This design was run with a modified .lib file in place of the original IHP SG13G2 PDK's. Gate delays, capacitances and power were changed (see the excerpt below), so these are not the results of the original IHP SG13G2. The PDK's .lef, .gds and wire RC files are unchanged.

## src/rtl/lamp_request_scheduler.sv

```systemverilog
// Tail-light request scheduler: synchronise/debounce driver inputs, arbitrate lamp mode, sweep phase and step strobe.
// Optional macro HAZARD_EN builds the HAZARD input path and the HAZ mode; without it HAZARD is ignored.
module lamp_request_scheduler #(
  parameter int DIV    = 4,
  parameter int DB_LEN = 3
) (
  input  logic       clka,
  input  logic       RESTART,
  input  logic       LEFT,
  input  logic       RIGHT,
  input  logic       HAZARD,
  input  logic       BRAKE,
  output logic [2:0] mode,
  output logic [1:0] phase,
  output logic       step,
  output logic       seq_clr,
  output logic       brake_q,
  output logic       ERROR
);

  localparam int DBW = $clog2(DB_LEN + 1);
  localparam int DVW = $clog2(DIV);

  typedef enum logic [2:0] {
    MODE_IDLE  = 3'd0,
    MODE_LEFT  = 3'd1,
    MODE_RIGHT = 3'd2,
    MODE_HAZ   = 3'd3,
    MODE_FAULT = 3'd4
  } modeT;

`ifdef HAZARD_EN
  localparam int NIN = 4;
  logic [NIN-1:0] rawIn;
  assign rawIn = {HAZARD, BRAKE, RIGHT, LEFT};
`else
  localparam int NIN = 3;
  logic [NIN-1:0] rawIn;
  logic           unusedHazard;
  assign rawIn        = {BRAKE, RIGHT, LEFT};
  assign unusedHazard = HAZARD;
`endif

  logic [NIN-1:0] sync1_q, sync2_q, deb_q, deb_d;
  logic [DBW-1:0] dbCnt_q [NIN];
  logic [DBW-1:0] dbCnt_d [NIN];

  // A debounced bit flips only after DB_LEN consecutive disagreeing samples.
  always_comb begin
    deb_d = deb_q;
    for (int i = 0; i < NIN; i++) begin
      dbCnt_d[i] = '0;
      if (sync2_q[i] != deb_q[i]) begin
        if (dbCnt_q[i] == DBW'(DB_LEN - 1)) deb_d[i] = ~deb_q[i];
        else                                dbCnt_d[i] = dbCnt_q[i] + DBW'(1);
      end
    end
  end

  always_ff @(posedge clka or posedge RESTART) begin
    if (RESTART) begin
      sync1_q <= '0;
      sync2_q <= '0;
      deb_q   <= '0;
      for (int i = 0; i < NIN; i++) dbCnt_q[i] <= '0;
    end else begin
      sync1_q <= rawIn;
      sync2_q <= sync1_q;
      deb_q   <= deb_d;
      for (int i = 0; i < NIN; i++) dbCnt_q[i] <= dbCnt_d[i];
    end
  end

  logic lDeb, rDeb, bDeb;
  assign lDeb = deb_q[0];
  assign rDeb = deb_q[1];
  assign bDeb = deb_q[2];
`ifdef HAZARD_EN
  logic hDeb;
  assign hDeb = deb_q[3];
`endif

  modeT           mode_q, mode_d;
  logic [DVW-1:0] divCnt_q, divCnt_d;
  logic [1:0]     phase_q, phase_d;
  logic           seqClr_q, error_q;
  logic           running, boundary, modeChange;

  always_comb begin
    running  = (mode_q == MODE_LEFT) || (mode_q == MODE_RIGHT) || (mode_q == MODE_HAZ);
    step     = running && (divCnt_q == DVW'(DIV - 1));
    boundary = step && (phase_q == 2'd3);
  end

  // Priority order: FAULT exit, hazard pre-emption, conflicting turns, then idle/boundary arbitration.
  always_comb begin
    mode_d = mode_q;
    if (mode_q == MODE_FAULT) begin
      if (!lDeb && !rDeb) mode_d = MODE_IDLE;
    end
`ifdef HAZARD_EN
    else if (hDeb && (mode_q != MODE_HAZ))          mode_d = MODE_HAZ;
    else if (lDeb && rDeb && (mode_q != MODE_HAZ))  mode_d = MODE_FAULT;
`else
    else if (lDeb && rDeb)                          mode_d = MODE_FAULT;
`endif
    else if (mode_q == MODE_IDLE) begin
      if (lDeb)      mode_d = MODE_LEFT;
      else if (rDeb) mode_d = MODE_RIGHT;
    end else if (boundary) begin
`ifdef HAZARD_EN
      if (hDeb)                 mode_d = MODE_HAZ;
      else
`endif
      if (lDeb && !rDeb)        mode_d = MODE_LEFT;
      else if (rDeb && !lDeb)   mode_d = MODE_RIGHT;
      else                      mode_d = MODE_IDLE;
    end
  end

  always_comb begin
    modeChange = (mode_d != mode_q);
    divCnt_d   = '0;
    phase_d    = phase_q;
    if (modeChange)   phase_d  = 2'd0;
    else if (step)    phase_d  = phase_q + 2'd1;
    else if (running) divCnt_d = divCnt_q + DVW'(1);
  end

  always_ff @(posedge clka or posedge RESTART) begin
    if (RESTART) begin
      mode_q   <= MODE_IDLE;
      divCnt_q <= '0;
      phase_q  <= '0;
      seqClr_q <= 1'b0;
      error_q  <= 1'b0;
    end else begin
      mode_q   <= mode_d;
      divCnt_q <= divCnt_d;
      phase_q  <= phase_d;
      seqClr_q <= modeChange;
      error_q  <= (mode_d == MODE_FAULT);
    end
  end

  assign mode    = mode_q;
  assign phase   = phase_q;
  assign seq_clr = seqClr_q;
  assign brake_q = bDeb;
  assign ERROR   = error_q;

endmodule

```

## config.mk

```make
export PLATFORM = ihp-sg13g2
export DESIGN_NAME = lamp_request_scheduler
export DESIGN_NICKNAME = d
export VERILOG_FILES = /design/src/rtl/lamp_request_scheduler.sv
export SDC_FILE = /design/constraint.sdc
export NUM_CORES = 1
export LEC_CHECK = 0
export BUFFER_PORTS_ARGS = -buffer_cell sg13g2_buf_2
export CORE_AREA = 30 30 93 96
export DETAILED_ROUTE_END_ITERATION = 7
export DIE_AREA = 0 0 123 126
export LIB_FILES = /design/modified/sg13g2_stdcell_typ_1p20V_25C.lib
export PLACE_DENSITY = 0.67
export SLEW_MARGIN = 5
export SYNTH_ARGS = -nofsm -noshare
export SYNTH_HDL_FRONTEND = slang
export SYNTH_SLANG_ARGS = --single-unit
export TNS_END_PERCENT = 100
```

## constraint.sdc

```tcl
create_clock -name clka -period 1.6 [get_ports clka]
set_input_delay 0.4 -clock clka [delete_from_list [all_inputs] [get_ports clka]]
set_output_delay 0.4 -clock clka [all_outputs]
set_load 0.01 [all_outputs]
```

## ihp-sg13g2_excerpts/config.mk

```make
# Excerpt of ihp-sg13g2/config.mk
# The design's config.mk overrides what is set with ?=.
export DONT_USE_CELLS += \
sg13g2_lgcp_1 \
sg13g2_sighold \
sg13g2_slgcp_1 \
sg13g2_dfrbp_2
export IO_PLACER_V ?= Metal2
export IO_PLACER_H ?= Metal3
export CORE_MARGIN ?= 17.5
export PLACE_DENSITY ?= 0.65
export MIN_ROUTING_LAYER    ?= Metal2
export MAX_ROUTING_LAYER    ?= Metal5
```

## ihp-sg13g2_excerpts/tech.lef

```lef
# Excerpt of ihp-sg13g2/lef/sg13g2_tech.lef
LAYER Metal1
  TYPE ROUTING ;
  DIRECTION HORIZONTAL ;
  PITCH 0.42 ;
  WIDTH 0.16 ;
END Metal1
LAYER Metal2
  TYPE ROUTING ;
  DIRECTION VERTICAL ;
  PITCH 0.48 ;
  WIDTH 0.20 ;
END Metal2
LAYER Metal3
  TYPE ROUTING ;
  DIRECTION HORIZONTAL ;
  PITCH 0.42 ;
  WIDTH 0.20 ;
END Metal3
LAYER Metal4
  TYPE ROUTING ;
  DIRECTION VERTICAL ;
  PITCH 0.48 ;
  WIDTH 0.20 ;
END Metal4
LAYER Metal5
  TYPE ROUTING ;
  DIRECTION HORIZONTAL ;
  PITCH 0.42 ;
  WIDTH 0.20 ;
END Metal5
# Excerpt of ihp-sg13g2/lef/sg13g2_stdcell.lef
SITE CoreSite
  CLASS CORE ;
  SIZE 0.48 BY 3.78 ;
END CoreSite
```

## ihp-sg13g2_excerpts/setRC.tcl

```tcl
# Excerpt of ihp-sg13g2/setRC.tcl
# Resistance in kohm and capacitance in pF, per um of wire. Final timing uses extracted values instead.
set_layer_rc -layer Metal2 -resistance 2.53519E-03 -capacitance 1.69121E-04
set_layer_rc -layer Metal3 -resistance 1.54329E-03 -capacitance 1.82832E-04
set_layer_rc -layer Metal4 -resistance 6.31424E-04 -capacitance 1.66454E-04
set_layer_rc -layer Metal5 -resistance 6.84051E-04 -capacitance 8.57431E-05
set_wire_rc -signal -resistance 2.07259E-03 -capacitance 1.73072E-04
set_wire_rc -clock -resistance 2.48603E-03 -capacitance 1.44812E-04
```

## ihp-sg13g2_excerpts/modified/cells.lib

```liberty
/* modified .lib (not the original values) */
/* An excerpt, not the whole library; the values are the modified ones that the flow read. It holds,
   for a selection of cell families, the type with the most instances after synthesis (run 1). Some
   cells of the worst setup path after synthesis (run 1) are included. Some of that path's arcs have
   their delay table, with only the index points near the path's slews and loads. Where several
   tables fit an arc's edges, the slowest sets its delay; tables that set no delay on this path are
   left out. Further tables are examples, with their first few index points only. Everything else is
   left out. */
/* /design/modified/sg13g2_stdcell_typ_1p20V_25C.lib (modified) */
library (sg13g2_stdcell_typ_1p20V_25C) {
  delay_model : table_lookup;
  capacitive_load_unit (1,pf);
  leakage_power_unit : "1pW";
  time_unit : "1ns";
  voltage_unit : "1V";
  nom_voltage : 1.2;
  power_lut_template (POWER_7x7ds1) {
    variable_1 : input_transition_time;
    variable_2 : total_output_net_capacitance;
  }
  lu_table_template (TIMING_DELAY_7x7ds1) {
    variable_1 : input_net_transition;
    variable_2 : total_output_net_capacitance;
  }
  power_lut_template (passive_POWER_7x1ds1) {
    variable_1 : input_transition_time;
  }
  cell (sg13g2_a21oi_1) {
    area : 9.072;
    cell_leakage_power : 60.6728;
    pin (Y) {
      direction : "output";
      function : "!((A1*A2)+B1)";
      timing () {
        related_pin : "A1";
        timing_sense : negative_unate;
        timing_type : combinational;
        cell_rise (TIMING_DELAY_7x7ds1) {
          index_1 ("0.0186, 0.0966");
          index_2 ("0.001, 0.0234");
          values ( \
            "0.0839693, 0.319878", \
            "0.13004, 0.37798" \
          );
        }
      }
    }
    pin (A1) {
      direction : "input";
      capacitance : 0.00298378;
      rise_capacitance : 0.00295606;
      fall_capacitance : 0.0030115;
    }
    pin (A2) {
      direction : "input";
      capacitance : 0.003019;
      rise_capacitance : 0.00306486;
      fall_capacitance : 0.00297313;
    }
    pin (B1) {
      direction : "input";
      capacitance : 0.00284951;
      rise_capacitance : 0.00291931;
      fall_capacitance : 0.00277971;
    }
  }
  cell (sg13g2_and2_1) {
    area : 9.072;
    cell_leakage_power : 137.61;
    pin (X) {
      direction : "output";
      function : "(A*B)";
      timing () {
        related_pin : "A";
        timing_sense : positive_unate;
        timing_type : combinational;
        cell_rise (TIMING_DELAY_7x7ds1) {
          index_1 ("0.0186, 0.0966, 0.174");
          index_2 ("0.001, 0.0234");
          values ( \
            "0.120661, 0.245849", \
            "0.179247, 0.306206", \
            "0.217692, 0.346155" \
          );
        }
      }
    }
    pin (A) {
      direction : "input";
      capacitance : 0.00289852;
      rise_capacitance : 0.00290058;
      fall_capacitance : 0.00289644;
    }
    pin (B) {
      direction : "input";
      capacitance : 0.00289118;
      rise_capacitance : 0.00295203;
      fall_capacitance : 0.00283032;
    }
  }
  cell (sg13g2_buf_2) {
    area : 9.072;
    cell_leakage_power : 188.807;
    pin (X) {
      direction : "output";
      function : "A";
      timing () {
        related_pin : "A";
        timing_sense : positive_unate;
        timing_type : combinational;
        cell_rise (TIMING_DELAY_7x7ds1) {
          index_1 ("0.0186, 0.0966");
          index_2 ("0.001, 0.0468");
          values ( \
            "0.0768136, 0.172897", \
            "0.128107, 0.225671" \
          );
        }
      }
    }
    pin (A) {
      direction : "input";
      capacitance : 0.00327407;
      rise_capacitance : 0.00332875;
      fall_capacitance : 0.0032194;
    }
  }
  cell (sg13g2_dfrbpq_1) {
    area : 48.9888;
    cell_leakage_power : 530.937;
    pin (Q) {
      direction : "output";
      function : "IQ";
      timing () {
        related_pin : "CLK";
        timing_sense : non_unate;
        timing_type : rising_edge;
        cell_rise (TIMING_DELAY_7x7ds1) {
          index_1 ("0.0186, 0.0966");
          index_2 ("0.0234, 0.039, 0.0648");
          values ( \
            "0.272514, 0.325793, 0.414193", \
            "0.319433, 0.372855, 0.460815" \
          );
        }
      }
    }
    pin (CLK) {
      direction : "input";
      capacitance : 0.00382216;
      rise_capacitance : 0.0040977;
      fall_capacitance : 0.00350069;
      internal_power () {
        rise_power (passive_POWER_7x1ds1) {
          index_1 ("0.0186, 0.0966, 0.174");
          values ( \
            "0.0135876, 0.0131124, 0.0131449" \
          );
        }
      }
    }
    pin (D) {
      direction : "input";
      capacitance : 0.00195908;
      rise_capacitance : 0.00194515;
      fall_capacitance : 0.00197301;
    }
    pin (RESET_B) {
      direction : "input";
      capacitance : 0.00701959;
      rise_capacitance : 0.00703329;
      fall_capacitance : 0.00700816;
    }
    ff (IQ,IQN) {
      clear : "RESET_B'";
      clocked_on : "CLK";
      next_state : "D";
    }
  }
  cell (sg13g2_inv_1) {
    area : 5.4432;
    cell_leakage_power : 41.5821;
    pin (Y) {
      direction : "output";
      function : "!(A)";
      timing () {
        related_pin : "A";
        timing_sense : negative_unate;
        timing_type : combinational;
        cell_rise (TIMING_DELAY_7x7ds1) {
          index_1 ("0.0186, 0.0966");
          index_2 ("0.001, 0.0234");
          values ( \
            "0.0261172, 0.107819", \
            "0.0505884, 0.161771" \
          );
        }
      }
    }
    pin (A) {
      direction : "input";
      capacitance : 0.0025807;
      rise_capacitance : 0.00262728;
      fall_capacitance : 0.00253414;
    }
  }
  cell (sg13g2_mux2_1) {
    area : 18.144;
    cell_leakage_power : 199.535;
    pin (X) {
      direction : "output";
      function : "(!S*A0)+(S*A1)";
      timing () {
        related_pin : "A0";
        timing_sense : positive_unate;
        timing_type : combinational;
        cell_rise (TIMING_DELAY_7x7ds1) {
          index_1 ("0.0186, 0.0966, 0.174");
          index_2 ("0.001, 0.0234, 0.039");
          values ( \
            "0.111978, 0.212073, 0.27499", \
            "0.162314, 0.262881, 0.325934", \
            "0.196567, 0.2984, 0.361656" \
          );
        }
      }
      internal_power () {
        related_pin : "S";
        rise_power (POWER_7x7ds1) {
          index_1 ("0.0186, 0.0966, 0.174");
          index_2 ("0.001, 0.0234");
          values ( \
            "0.0120721, 0.0125783", \
            "0.0119506, 0.0124312", \
            "0.0119091, 0.0122955" \
          );
        }
      }
    }
    pin (A0) {
      direction : "input";
      capacitance : 0.00330885;
      rise_capacitance : 0.00335938;
      fall_capacitance : 0.00325832;
    }
    pin (A1) {
      direction : "input";
      capacitance : 0.00343269;
      rise_capacitance : 0.00348301;
      fall_capacitance : 0.00338236;
    }
    pin (S) {
      direction : "input";
      capacitance : 0.00600987;
      rise_capacitance : 0.00606494;
      fall_capacitance : 0.0059548;
    }
  }
  cell (sg13g2_nand3b_1) {
    area : 12.7008;
    cell_leakage_power : 71.2977;
    pin (Y) {
      direction : "output";
      function : "!(!A_N*B*C)";
      timing () {
        related_pin : "A_N";
        timing_sense : positive_unate;
        timing_type : combinational;
        cell_rise (TIMING_DELAY_7x7ds1) {
          index_1 ("0.0186, 0.0966, 0.174");
          index_2 ("0.001, 0.0234, 0.039");
          values ( \
            "0.0823619, 0.17925, 0.244248", \
            "0.13252, 0.230358, 0.295575", \
            "0.164375, 0.262875, 0.328179" \
          );
        }
      }
    }
    pin (A_N) {
      direction : "input";
      capacitance : 0.00275597;
      rise_capacitance : 0.00279312;
      fall_capacitance : 0.00271881;
    }
    pin (B) {
      direction : "input";
      capacitance : 0.00368663;
      rise_capacitance : 0.0038177;
      fall_capacitance : 0.00355555;
    }
    pin (C) {
      direction : "input";
      capacitance : 0.0037074;
      rise_capacitance : 0.00385783;
      fall_capacitance : 0.00355698;
    }
  }
  cell (sg13g2_nor2_2) {
    area : 10.8864;
    pin (Y) {
      direction : "output";
      function : "!(A+B)";
      timing () {
        related_pin : "A";
        timing_sense : negative_unate;
        timing_type : combinational;
        cell_fall (TIMING_DELAY_7x7ds1) {
          index_1 ("0.174, 0.3294");
          index_2 ("0.001, 0.0234");
          values ( \
            "0.117976, 0.224004", \
            "0.153611, 0.300206" \
          );
        }
      }
    }
    pin (A) {
      direction : "input";
      capacitance : 0.00574529;
      rise_capacitance : 0.00570002;
      fall_capacitance : 0.00579055;
    }
    pin (B) {
      direction : "input";
      capacitance : 0.00554828;
      rise_capacitance : 0.00569361;
      fall_capacitance : 0.00540293;
    }
  }
  cell (sg13g2_nor3_1) {
    area : 9.072;
    cell_leakage_power : 70.3622;
    pin (Y) {
      direction : "output";
      function : "!(A+B+C)";
      timing () {
        related_pin : "C";
        timing_sense : negative_unate;
        timing_type : combinational;
        cell_fall (TIMING_DELAY_7x7ds1) {
          index_1 ("0.0966, 0.174, 0.3294");
          index_2 ("0.001, 0.0234");
          values ( \
            "0.0886818, 0.223358", \
            "0.111845, 0.287582", \
            "0.140621, 0.383163" \
          );
        }
      }
      internal_power () {
        related_pin : "C";
        rise_power (POWER_7x7ds1) {
          index_1 ("0.0186, 0.0966");
          index_2 ("0.001, 0.0234");
          values ( \
            "0.0030713, 0.00340914", \
            "0.00293173, 0.00318733" \
          );
        }
      }
    }
    pin (A) {
      direction : "input";
      capacitance : 0.00298087;
      rise_capacitance : 0.00294043;
      fall_capacitance : 0.0030213;
    }
    pin (B) {
      direction : "input";
      capacitance : 0.00299204;
      rise_capacitance : 0.00298252;
      fall_capacitance : 0.00300156;
    }
    pin (C) {
      direction : "input";
      capacitance : 0.00286977;
      rise_capacitance : 0.00294642;
      fall_capacitance : 0.00279313;
    }
  }
  cell (sg13g2_nor4_1) {
    area : 10.8864;
    pin (Y) {
      direction : "output";
      function : "!(A+B+C+D)";
      timing () {
        related_pin : "C";
        timing_sense : negative_unate;
        timing_type : combinational;
        cell_rise (TIMING_DELAY_7x7ds1) {
          index_1 ("0.0966, 0.174");
          index_2 ("0.001, 0.0234");
          values ( \
            "0.227328, 0.730024", \
            "0.259083, 0.775803" \
          );
        }
      }
    }
    pin (A) {
      direction : "input";
      capacitance : 0.00295688;
      rise_capacitance : 0.00292288;
      fall_capacitance : 0.00299088;
    }
    pin (B) {
      direction : "input";
      capacitance : 0.00297297;
      rise_capacitance : 0.00296393;
      fall_capacitance : 0.002982;
    }
    pin (C) {
      direction : "input";
      capacitance : 0.00294261;
      rise_capacitance : 0.00295631;
      fall_capacitance : 0.0029289;
    }
    pin (D) {
      direction : "input";
      capacitance : 0.00280426;
      rise_capacitance : 0.00289522;
      fall_capacitance : 0.00271332;
    }
  }
  cell (sg13g2_o21ai_1) {
    area : 9.072;
    cell_leakage_power : 140.57;
    pin (Y) {
      direction : "output";
      function : "!((A1+A2)*B1)";
      timing () {
        related_pin : "A1";
        timing_sense : negative_unate;
        timing_type : combinational;
        cell_rise (TIMING_DELAY_7x7ds1) {
          index_1 ("0.0186, 0.0966, 0.174");
          index_2 ("0.001, 0.0234, 0.039");
          values ( \
            "0.0735256, 0.24599, 0.364082", \
            "0.104883, 0.281635, 0.400039", \
            "0.125272, 0.312142, 0.430979" \
          );
        }
      }
    }
    pin (A1) {
      direction : "input";
      capacitance : 0.0043493;
      rise_capacitance : 0.00446879;
      fall_capacitance : 0.00422981;
    }
    pin (A2) {
      direction : "input";
      capacitance : 0.00430937;
      rise_capacitance : 0.00455053;
      fall_capacitance : 0.00406822;
    }
    pin (B1) {
      direction : "input";
      capacitance : 0.00414042;
      rise_capacitance : 0.00425651;
      fall_capacitance : 0.00402434;
    }
  }
  cell (sg13g2_or2_1) {
    area : 9.072;
    cell_leakage_power : 104.554;
    pin (X) {
      direction : "output";
      function : "(A+B)";
      timing () {
        related_pin : "A";
        timing_sense : positive_unate;
        timing_type : combinational;
        cell_rise (TIMING_DELAY_7x7ds1) {
          index_1 ("0.0186, 0.0966, 0.174");
          index_2 ("0.001, 0.0234, 0.039");
          values ( \
            "0.0631307, 0.137022, 0.185667", \
            "0.104754, 0.179231, 0.227936", \
            "0.131597, 0.207048, 0.255706" \
          );
        }
      }
    }
    pin (A) {
      direction : "input";
      capacitance : 0.00254281;
      rise_capacitance : 0.00253308;
      fall_capacitance : 0.00255254;
    }
    pin (B) {
      direction : "input";
      capacitance : 0.00236603;
      rise_capacitance : 0.00241943;
      fall_capacitance : 0.00231263;
    }
  }
  cell (sg13g2_xnor2_1) {
    area : 14.5152;
    cell_leakage_power : 114.913;
    pin (Y) {
      direction : "output";
      function : "!(A^B)";
      timing () {
        related_pin : "B";
        timing_sense : positive_unate;
        timing_type : combinational;
        when : "A";
        cell_rise (TIMING_DELAY_7x7ds1) {
          index_1 ("0.174, 0.3294, 0.6408");
          index_2 ("0.001, 0.0234");
          values ( \
            "0.220239, 0.345536", \
            "0.274818, 0.404635", \
            "0.350827, 0.492771" \
          );
        }
      }
    }
    pin (A) {
      direction : "input";
      capacitance : 0.00584666;
      rise_capacitance : 0.00588118;
      fall_capacitance : 0.00581214;
    }
    pin (B) {
      direction : "input";
      capacitance : 0.00529184;
      rise_capacitance : 0.00531399;
      fall_capacitance : 0.00526969;
    }
  }
}
```

The following results are with the modified .lib, not the original.
== Cells and area after synthesis (run 1), for the excerpt's cell types ==
{| class="wikitable"
|+ Cells by type
! library cell !! number !! total area (um^2)
|-
| dfrbpq_1 || 24 || 1175.7
|-
| nor3_1 || 10 || 90.7
|-
| a21oi_1 || 7 || 63.5
|-
| xnor2_1 || 6 || 87.1
|-
| inv_1 || 6 || 32.7
|-
| mux2_1 || 5 || 90.7
|-
| and2_1 || 3 || 27.2
|-
| o21ai_1 || 3 || 27.2
|-
| or2_1 || 3 || 27.2
|-
| nand3b_1 || 2 || 25.4
|-
| nor2_2 || 1 || 10.9
|-
| nor4_1 || 1 || 10.9
|-
| buf_2 || 1 || 9.1
|-
| other types (10) || 20 || 183.2
|-
| all cells || 92 || 1861.5
|}

== Slew, load and delay along the worst setup path after synthesis (run 1) ==
No wires, ideal clock.

* Path kind: register -> register
* Launch clock arrival: 0.0000 ns

{| class="wikitable"
|+ Arc by arc
! library cell !! arc !! edge in and out !! input transition (ns) !! load (pF) !! cell delay (ns)
|-
| dfrbpq_1 || CLK->Q || rise->rise || 0.0000 || 0.0400 || 0.3180
|-
| nor2_2 || A->Y || rise->fall || 0.2086 || 0.0216 || 0.2318
|-
| nor4_1 || C->Y || fall->rise || 0.1573 || 0.0053 || 0.3512
|-
| xnor2_1 || B->Y || rise->rise || 0.3035 || 0.0030 || 0.2769
|-
| nor3_1 || C->Y || rise->fall || 0.1820 || 0.0020 || 0.1211
|}

* Arrival time: 1.2990 ns
* Required time: 1.4188 ns
* Slack: 0.1197 ns

The following results are with the modified .lib, not the original.
==> results of run 1 <==
state kept, by name (all words and copies together), names as in the netlist:
register  flops
deb_q         3
sync2_q       3
phase         2
sync1_q       3
mode          3
divCnt_q      2
dbCnt_q       6
ERROR         1
seq_clr       1
area by class of cell:
class                   instances  area (µm²)
repair buffers                 32         258
flip-flops and latches         24        1180
fillers                       219        1840
clock buffers                   5        45.4
multi-input cells              60         655
inverters                       6        32.7
worst max path at each step:
stage	start	endpoint	slack [ns]
finish	mode[1]	step	0.05
global route	mode[1]	step	-0.05
CTS	divCnt_q[0]	step	0.03
detailed placement	mode[0]	phase[1]	0.11
global placement	divCnt_q[0]	phase[0]	0.12
floorplan	mode[1]	phase[1]	0.12
logic make-up (layout without fill, tap and decap cells):
group           after synthesis  count (layout)  share of synthesized area, %
flops                        24              24                          63.2
buf+inv                       8              43                          2.63
mux                           5               5                          4.87
xor+xnor                      6               6                          4.68
simple gates                 37              37                          18.6
compound gates               12              12                          6.04
per-stage QoR:
stage          instances  hold WS (ns)  setup slack (ns)  util (%)  power [mW]
2_1_floorplan         92         0.230             0.120         -        1.79
3_3_place_gp         114         0.231             0.116      51.0        1.93
3_5_place_dp         114         0.230             0.108      51.0        1.95
4_1_cts              123         0.180            0.0299      53.1        2.16
5_1_grt              127         0.150           -0.0498      54.2        2.27
6_report             127         0.191            0.0460      54.2        2.16
repair_timing:
item / in CTS / in global routing
setup buffers: 4 / 4
pin swaps: 2 / 3
resized for setup: 5 / 3
endpoints found under the setup margin: 1 / 6
endpoints found under the hold margin: 0 / 0
gates cloned: 0 / 0
layer usage:
layer / share of wire [%] / up-vias
Metal2: 55 / 332
Metal5: 0 / -
Metal4: 2.6 / 0
Metal1: - / 405
Metal3: 43 / 20
worst register-to-register path, delay by kind of cell (launching register included):
| family | cells | stage delay, ns |
|---|---|---|
| AND/OR/NAND/NOR | 3 | 0.63 |
| buffers and inverters | 1 | 0.18 |
| XOR/XNOR | 1 | 0.22 |
| flip-flops | 1 | 0.32 |
report_power, final:
group          switching [mW]  total (mW)  internal, mW
clock network           0.144       0.204        0.0602
logic                   0.264       0.549         0.285
registers               0.112        1.41          1.30
layout by cell type (no fill, tap or decap):
| cell | instances |
|---|---|
| sg13g2_nor2b_1 | 4 |
| sg13g2_buf_1 | 18 |
| sg13g2_o21ai_1 | 3 |
| sg13g2_dfrbpq_2 | 4 |
| sg13g2_nor3_1 | 9 |
| sg13g2_a21oi_1 | 6 |
| sg13g2_mux2_1 | 5 |
| sg13g2_nor2_2 | 1 |
| sg13g2_nand3b_1 | 2 |
| sg13g2_xnor2_1 | 6 |
| sg13g2_nand2_2 | 1 |
| sg13g2_or2_1 | 3 |
| sg13g2_and2_1 | 3 |
| sg13g2_nor2_1 | 6 |
| sg13g2_inv_1 | 6 |
| sg13g2_nand4_1 | 1 |
| sg13g2_nand2_1 | 1 |
| sg13g2_dfrbpq_1 | 20 |
| sg13g2_a21oi_2 | 1 |
| sg13g2_nor3_2 | 2 |
| sg13g2_nand3_1 | 1 |
| sg13g2_a22oi_1 | 2 |
| sg13g2_nand2b_1 | 1 |
| sg13g2_buf_2 | 19 |
| sg13g2_nor4_1 | 1 |
| sg13g2_and4_2 | 1 |
==> run_summary.xml, run 1 <==
<?xml version="1.0" encoding="UTF-8"?>
<metrics>
  <group name="clock_network">
    <metric name="clock_latency" unit="ns">0.32</metric>
    <metric name="clk_transition_reported_paths" unit="ns">0.12</metric>
    <metric name="ctsHtreeMaxLevel" unit="">2</metric>
    <metric name="cts.path.max_buffers" unit="">2</metric>
    <metric name="tritoncts_num_sinks" unit="">24</metric>
    <metric name="cts_root_buffer" unit="">sg13g2_buf_2</metric>
    <metric name="tritoncts" unit="">done</metric>
    <metric name="numCtsBuffers" unit="">5</metric>
    <metric name="ctsHoldBuffers" unit="">0</metric>
  </group>
  <group name="logic_synthesis">
    <metric name="synth_ff_type" unit="">sg13g2_dfrbpq_1</metric>
    <metric name="avgSynthCellArea" unit="µm²">20.2</metric>
    <metric name="yosys.cell_count.top_type" unit="">sg13g2_dfrbpq_1</metric>
    <metric name="synth.top_cell.area_share" unit="%">63.2</metric>
    <metric name="yosys-top-cells-count" unit="">sg13g2_dfrbpq_1 (24), sg13g2_nor3_1 (10), sg13g2_a21oi_1 (7)</metric>
    <metric name="syn_area" unit="µm²">1860</metric>
    <metric name="netlist_top_cells_area" unit="">sg13g2_dfrbpq_1 (63%), sg13g2_mux2_1 (4.9%), sg13g2_nor3_1 (4.9%)</metric>
    <metric name="synth_warnings" unit="">1</metric>
    <metric name="area_leader_netlist" unit="">sg13g2_dfrbpq_1</metric>
    <metric name="synth_seq_cells" unit="">24</metric>
    <metric name="post_synth_num_cell_types" unit="">23</metric>
    <metric name="synth_sequential_area_ratio" unit="%">63.2</metric>
    <metric name="postSynthNetCount" unit="">98</metric>
    <metric name="postSynthCellCount" unit="">92</metric>
  </group>
  <group name="sta">
    <metric name="timing.fmax" unit="GHz">0.643</metric>
    <metric name="period_share" unit="%">97.1</metric>
    <metric name="max_slew.worst_pin.slew" unit="ns">0.396</metric>
    <metric name="rsz_0062_raised_after_global_routing" unit="">yes</metric>
    <metric name="worst_clock_skew" unit="ns">0.0119</metric>
    <metric name="hold_viol_final" unit="">0</metric>
    <metric name="finalSetupTns" unit="ns">0</metric>
    <metric name="period_minus_slack" unit="ns">1.55</metric>
    <metric name="timing.max_slew.rel_slack" unit="%">84.2</metric>
    <metric name="number_of_max_fanout_violations_in_the_final_report" unit="">0</metric>
    <metric name="slew_viol_final" unit="">0</metric>
    <metric name="final_setup_violation_count" unit="">0</metric>
  </group>
  <group name="detailed_routing">
    <metric name="drc" unit="">0</metric>
    <metric name="avgViaCountPerCell" unit="">5.96</metric>
    <metric name="wire_per_inst" unit="µm">22.7</metric>
    <metric name="drt-pass1-iter-count" unit="">4</metric>
    <metric name="wl_metal4" unit="µm">76</metric>
    <metric name="drt_iter0_markers" unit="">66</metric>
    <metric name="routed-via-count" unit="">757</metric>
    <metric name="wl_metal3" unit="mm">1.23</metric>
    <metric name="wirelength_metal2" unit="mm">1.57</metric>
    <metric name="drt-total-wl" unit="mm">2.88</metric>
    <metric name="route.antenna.remaining_nets" unit="">0</metric>
  </group>
  <group name="floorplanning">
    <metric name="num_rows" unit="">17</metric>
    <metric name="floorplan.tapcells" unit="">0</metric>
    <metric name="initial_core_util" unit="%">46.4</metric>
    <metric name="fp.dieW" unit="µm">123</metric>
    <metric name="die_h" unit="µm">126</metric>
    <metric name="io_pins" unit="">15</metric>
    <metric name="core_area" unit="µm²">4010</metric>
    <metric name="die_area" unit="µm²">15500</metric>
  </group>
  <group name="global_route">
    <metric name="groute.usage.overall" unit="%">2.75</metric>
    <metric name="busiest_layer" unit="">Metal2</metric>
    <metric name="grt_first_pass_wirelength" unit="mm">4.71</metric>
    <metric name="grt.overflow.total" unit="">0</metric>
    <metric name="antenna_found_initial" unit="">0</metric>
    <metric name="global_route.usage.metal4" unit="%">0</metric>
    <metric name="grt_start_max_net_pins" unit="">9</metric>
    <metric name="grt_util_metal3" unit="%">4.19</metric>
    <metric name="grt_util_metal2" unit="%">7.20</metric>
    <metric name="vias_in_the_first_global_route" unit="">741</metric>
  </group>
  <group name="worst_setup_path">
    <metric name="crit_fanout" unit="">7</metric>
    <metric name="critPathKind" unit="">reg2out</metric>
    <metric name="timing.critical_path.arrival" unit="ns">1.15</metric>
    <metric name="category_of_the_worst_setup_path_launch_point" unit="">flop</metric>
    <metric name="crit_chain" unit="">nor2_2 &gt; nor3_2 &gt; buf_2</metric>
    <metric name="critical_path.endpoint_type" unit="">output pin</metric>
    <metric name="cp_data_required_time" unit="ns">1.20</metric>
    <metric name="rr_startpoint" unit="">mode[1]</metric>
    <metric name="path_buf_inv" unit="">1</metric>
    <metric name="critical_path_depth" unit="">3</metric>
    <metric name="cell_type_of_the_slowest_stage_on_the_worst_timing_path" unit="">sg13g2_dfrbpq_2</metric>
    <metric name="regToRegSetupSlack" unit="ns">0.07</metric>
    <metric name="critPathMaxStageDelay" unit="ns">0.32</metric>
    <metric name="worstRegToRegCells" unit="">5</metric>
    <metric name="worst_path_dominant_cell_family" unit="">simple AND/OR/NAND/NOR gates</metric>
    <metric name="timing.rr.end" unit="">phase[1]</metric>
  </group>
  <group name="cells_and_area">
    <metric name="synthToLayoutAreaGrowth" unit="%">16.8</metric>
    <metric name="share_of_layout_cells_above_drive_strength_1" unit="%">22.8</metric>
    <metric name="numnets_final" unit="">135</metric>
    <metric name="post-route-cell-area" unit="µm²">2170</metric>
    <metric name="diodes" unit="">0</metric>
  </group>
  <group name="pwr">
    <metric name="power_per_cell_area" unit="nW/µm²">995</metric>
    <metric name="power.leakage" unit="nW">100</metric>
    <metric name="power.ir.vdd_worst" unit="µV">9750</metric>
  </group>
  <group name="worst_hold_path">
    <metric name="min_delay_path_depth" unit="">1</metric>
    <metric name="min_from" unit="">LEFT</metric>
    <metric name="timing.hold.worst.class" unit="">in2reg</metric>
    <metric name="min_delay_worst_endpoint" unit="">sync1_q[0]</metric>
  </group>
  <group name="run_status">
    <metric name="run_status" unit="">completed</metric>
  </group>
  <group name="placed_design">
    <metric name="placed_inst_area" unit="µm²">2040</metric>
    <metric name="routabilityCongestion" unit="">0.484</metric>
    <metric name="io_buffer_count" unit="">13</metric>
    <metric name="dp.final_hpwl" unit="mm">2.11</metric>
  </group>
  <group name="job">
    <metric name="max-cap-violations" unit="">0</metric>
  </group>
</metrics>
Note: power is estimated with default switching activity, not from simulation.
==> inputs of run 2 (changes only) <==
--- a/config.mk
+++ b/config.mk
@@ -6,11 +6,11 @@
 export NUM_CORES = 1
 export LEC_CHECK = 0
 export BUFFER_PORTS_ARGS = -buffer_cell sg13g2_buf_2
-export CORE_AREA = 30 30 93 96
+export CORE_MARGIN = 30
+export CORE_UTILIZATION = 45
 export DETAILED_ROUTE_END_ITERATION = 7
-export DIE_AREA = 0 0 123 126
 export LIB_FILES = /design/modified/sg13g2_stdcell_typ_1p20V_25C.lib
-export PLACE_DENSITY = 0.67
+export PLACE_DENSITY = 0.64
 export SLEW_MARGIN = 5
 export SYNTH_ARGS = -nofsm -noshare
 export SYNTH_HDL_FRONTEND = slang
The following results are with the modified .lib, not the original.
==> run_summary.xml, run 2 (synthesis results as in run 1) <==
<?xml version="1.0" encoding="UTF-8"?>
<metrics>
  <group name="sta">
    <metric name="slew_viol_final" unit="">0</metric>
    <metric name="period_minus_slack" unit="ns">1.53</metric>
    <metric name="timing.max_slew.rel_slack" unit="%">86.5</metric>
    <metric name="max_slew.worst_pin.slew" unit="ns">0.339</metric>
    <metric name="period_share" unit="%">95.9</metric>
    <metric name="final_setup_violation_count" unit="">0</metric>
    <metric name="rsz_0062_raised_after_global_routing" unit="">yes</metric>
    <metric name="timing.fmax" unit="GHz">0.651</metric>
    <metric name="worst_clock_skew" unit="ns">0.0161</metric>
    <metric name="number_of_max_fanout_violations_in_the_final_report" unit="">0</metric>
    <metric name="finalSetupTns" unit="ns">0</metric>
    <metric name="hold_viol_final" unit="">0</metric>
  </group>
  <group name="cells_and_area">
    <metric name="post-route-cell-area" unit="µm²">2210</metric>
    <metric name="share_of_layout_cells_above_drive_strength_1" unit="%">25.6</metric>
    <metric name="mostFrequentLayoutCells" unit="">sg13g2_buf_2 (22), sg13g2_dfrbpq_1 (20), sg13g2_buf_1 (17)</metric>
    <metric name="final_common_cell" unit="">sg13g2_buf_2</metric>
    <metric name="synthToLayoutAreaGrowth" unit="%">18.7</metric>
    <metric name="layoutNonFillerInstCount" unit="">129</metric>
    <metric name="numnets_final" unit="">137</metric>
    <metric name="diodes" unit="">0</metric>
    <metric name="largest-register" unit="">dbCnt_q</metric>
    <metric name="number_of_flip_flops_in_the_largest_register" unit="">6</metric>
    <metric name="fill_cells" unit="">211</metric>
  </group>
  <group name="pwr">
    <metric name="power.ir.vdd_worst" unit="µV">6790</metric>
    <metric name="power_per_cell_area" unit="nW/µm²">995</metric>
    <metric name="power.leakage" unit="nW">91.1</metric>
  </group>
  <group name="worst_setup_path">
    <metric name="timing.critical_path.arrival" unit="ns">1.67</metric>
    <metric name="cp_data_required_time" unit="ns">1.73</metric>
    <metric name="critPathKind" unit="">reg2reg</metric>
    <metric name="timing.rr.end" unit="">phase[0]</metric>
    <metric name="rr_startpoint" unit="">phase[1]</metric>
    <metric name="worstRegToRegCells" unit="">4</metric>
    <metric name="crit_fanout" unit="">4</metric>
    <metric name="critical_path.endpoint_type" unit="">flop</metric>
    <metric name="worstSetupStartpoint" unit="">phase[1]</metric>
    <metric name="category_of_the_worst_setup_path_launch_point" unit="">flop</metric>
    <metric name="critPathCapture" unit="">phase[0]</metric>
    <metric name="regToRegSetupSlack" unit="ns">0.07</metric>
  </group>
  <group name="detailed_routing">
    <metric name="drt-pass1-iter-count" unit="">4</metric>
    <metric name="avgViaCountPerCell" unit="">5.78</metric>
    <metric name="wire_per_inst" unit="µm">22.5</metric>
    <metric name="route.antenna.remaining_nets" unit="">0</metric>
    <metric name="routed-via-count" unit="">746</metric>
    <metric name="drc" unit="">0</metric>
    <metric name="drt_iter0_markers" unit="">49</metric>
    <metric name="drt-total-wl" unit="mm">2.90</metric>
  </group>
  <group name="global_route">
    <metric name="groute.usage.overall" unit="%">2.45</metric>
    <metric name="antenna_found_initial" unit="">0</metric>
    <metric name="grt_first_pass_wirelength" unit="mm">4.22</metric>
    <metric name="vias_in_the_first_global_route" unit="">722</metric>
    <metric name="grt.overflow.total" unit="">0</metric>
    <metric name="grt_start_max_net_pins" unit="">9</metric>
  </group>
  <group name="placed_design">
    <metric name="numPlacedInstances" unit="">115</metric>
    <metric name="routabilityCongestion" unit="">0.488</metric>
    <metric name="dp.final_hpwl" unit="mm">2.05</metric>
    <metric name="io_buffer_count" unit="">13</metric>
    <metric name="placed_inst_area" unit="µm²">2050</metric>
  </group>
  <group name="clock_network">
    <metric name="clock_latency" unit="ns">0.30</metric>
    <metric name="tritoncts_num_sinks" unit="">24</metric>
    <metric name="numCtsBuffers" unit="">5</metric>
    <metric name="clk_transition_reported_paths" unit="ns">0.11</metric>
    <metric name="tritoncts" unit="">done</metric>
    <metric name="cts_root_buffer" unit="">sg13g2_buf_2</metric>
    <metric name="cts.path.max_buffers" unit="">2</metric>
    <metric name="ctsHtreeMaxLevel" unit="">2</metric>
  </group>
  <group name="floorplanning">
    <metric name="io_pins" unit="">15</metric>
    <metric name="die_area" unit="µm²">15500</metric>
    <metric name="initial_core_util" unit="%">48.2</metric>
    <metric name="core_area" unit="µm²">3860</metric>
    <metric name="floorplan.tapcells" unit="">0</metric>
    <metric name="num_rows" unit="">16</metric>
    <metric name="die_h" unit="µm">124</metric>
    <metric name="fp.dieW" unit="µm">124</metric>
  </group>
  <group name="run_status">
    <metric name="run_status" unit="">completed</metric>
  </group>
  <group name="job">
    <metric name="max-cap-violations" unit="">0</metric>
  </group>
  <group name="worst_hold_path">
    <metric name="timing.hold.worst.class" unit="">in2reg</metric>
  </group>
</metrics>
## run 2: cell types whose count changed in the layout (fill, tap and decap cells not counted)
| cell | delta |
|---|---|
| sg13g2_and4_2 | -1 |
| sg13g2_and4_1 | +1 |
| sg13g2_buf_1 | -1 |
| sg13g2_nor4_2 | +1 |
| sg13g2_nor3_1 | -1 |
| sg13g2_nor4_1 | -1 |
| sg13g2_buf_2 | +3 |
| sg13g2_nor3_2 | +1 |
## run 2: worst min path at each step
stage	slack, ns	start	to	cells past startpoint
after global routing	0.16	BRAKE	sync1_q[2]	1
after global placement	0.23	sync1_q[2]	sync2_q[2]	0
after detailed placement	0.23	sync1_q[2]	sync2_q[2]	0
after floorplan	0.23	sync1_q[0]	sync2_q[0]	0
after CTS	0.18	BRAKE	sync1_q[2]	1
final	0.21	BRAKE	sync1_q[2]	1
## run 2: layout make-up
type	instances	area [µm²]	share of cell area, %
Sequential cell	24	1180	53.5
Multi-Input combinational cell	60	671	30.4
Timing Repair Buffer	34	278	12.6
Clock buffer	5	45.4	2.05
Inverter	6	32.7	1.48
## run 2: repair_timing
action | CTS | global route
pin swaps | 2 | 7
setup buffers | 3 | 6
hold buffers | 0 | 0
gates resized for setup | 5 | 6
setup endpoints to repair | 1 | 6
## run 2: critical path, stage by stage, from the launching register on
cell and delay (ns):
sg13g2_dfrbpq_1 0.31, sg13g2_and4_1 0.44, sg13g2_nand3b_1 0.22, sg13g2_a21oi_2 0.25, sg13g2_nor3_2 0.16
## run 2: metal layers
layer,part of all wire [%],routed length (µm),track usage (%),up-vias
Metal5,0,0,0,-
Metal4,1.3,37,0,0
Metal3,47,1370,4.47,6
Metal2,51,1490,5.40,332
Metal1,-,-,-,408
## run 2: where the power goes
part	internal, mW	switching [mW]	total (mW)
combinational	0.306	0.286	0.592
clock	0.0604	0.141	0.201
sequential	1.30	0.108	1.40
total	1.66	0.534	2.20
## run 2: per-stage QoR
step                      hold WS, ns  utilization, %  worst slack (ns)  power [mW]
final                           0.208            57.2            0.0650        2.20
after global routing            0.163            57.2           -0.0309        2.30
after CTS                       0.183            55.2            0.0101        2.16
after detailed placement        0.232            53.2            0.0743        1.95
after global placement          0.230            53.2            0.0991        1.94
after floorplan                 0.230               -             0.120        1.79
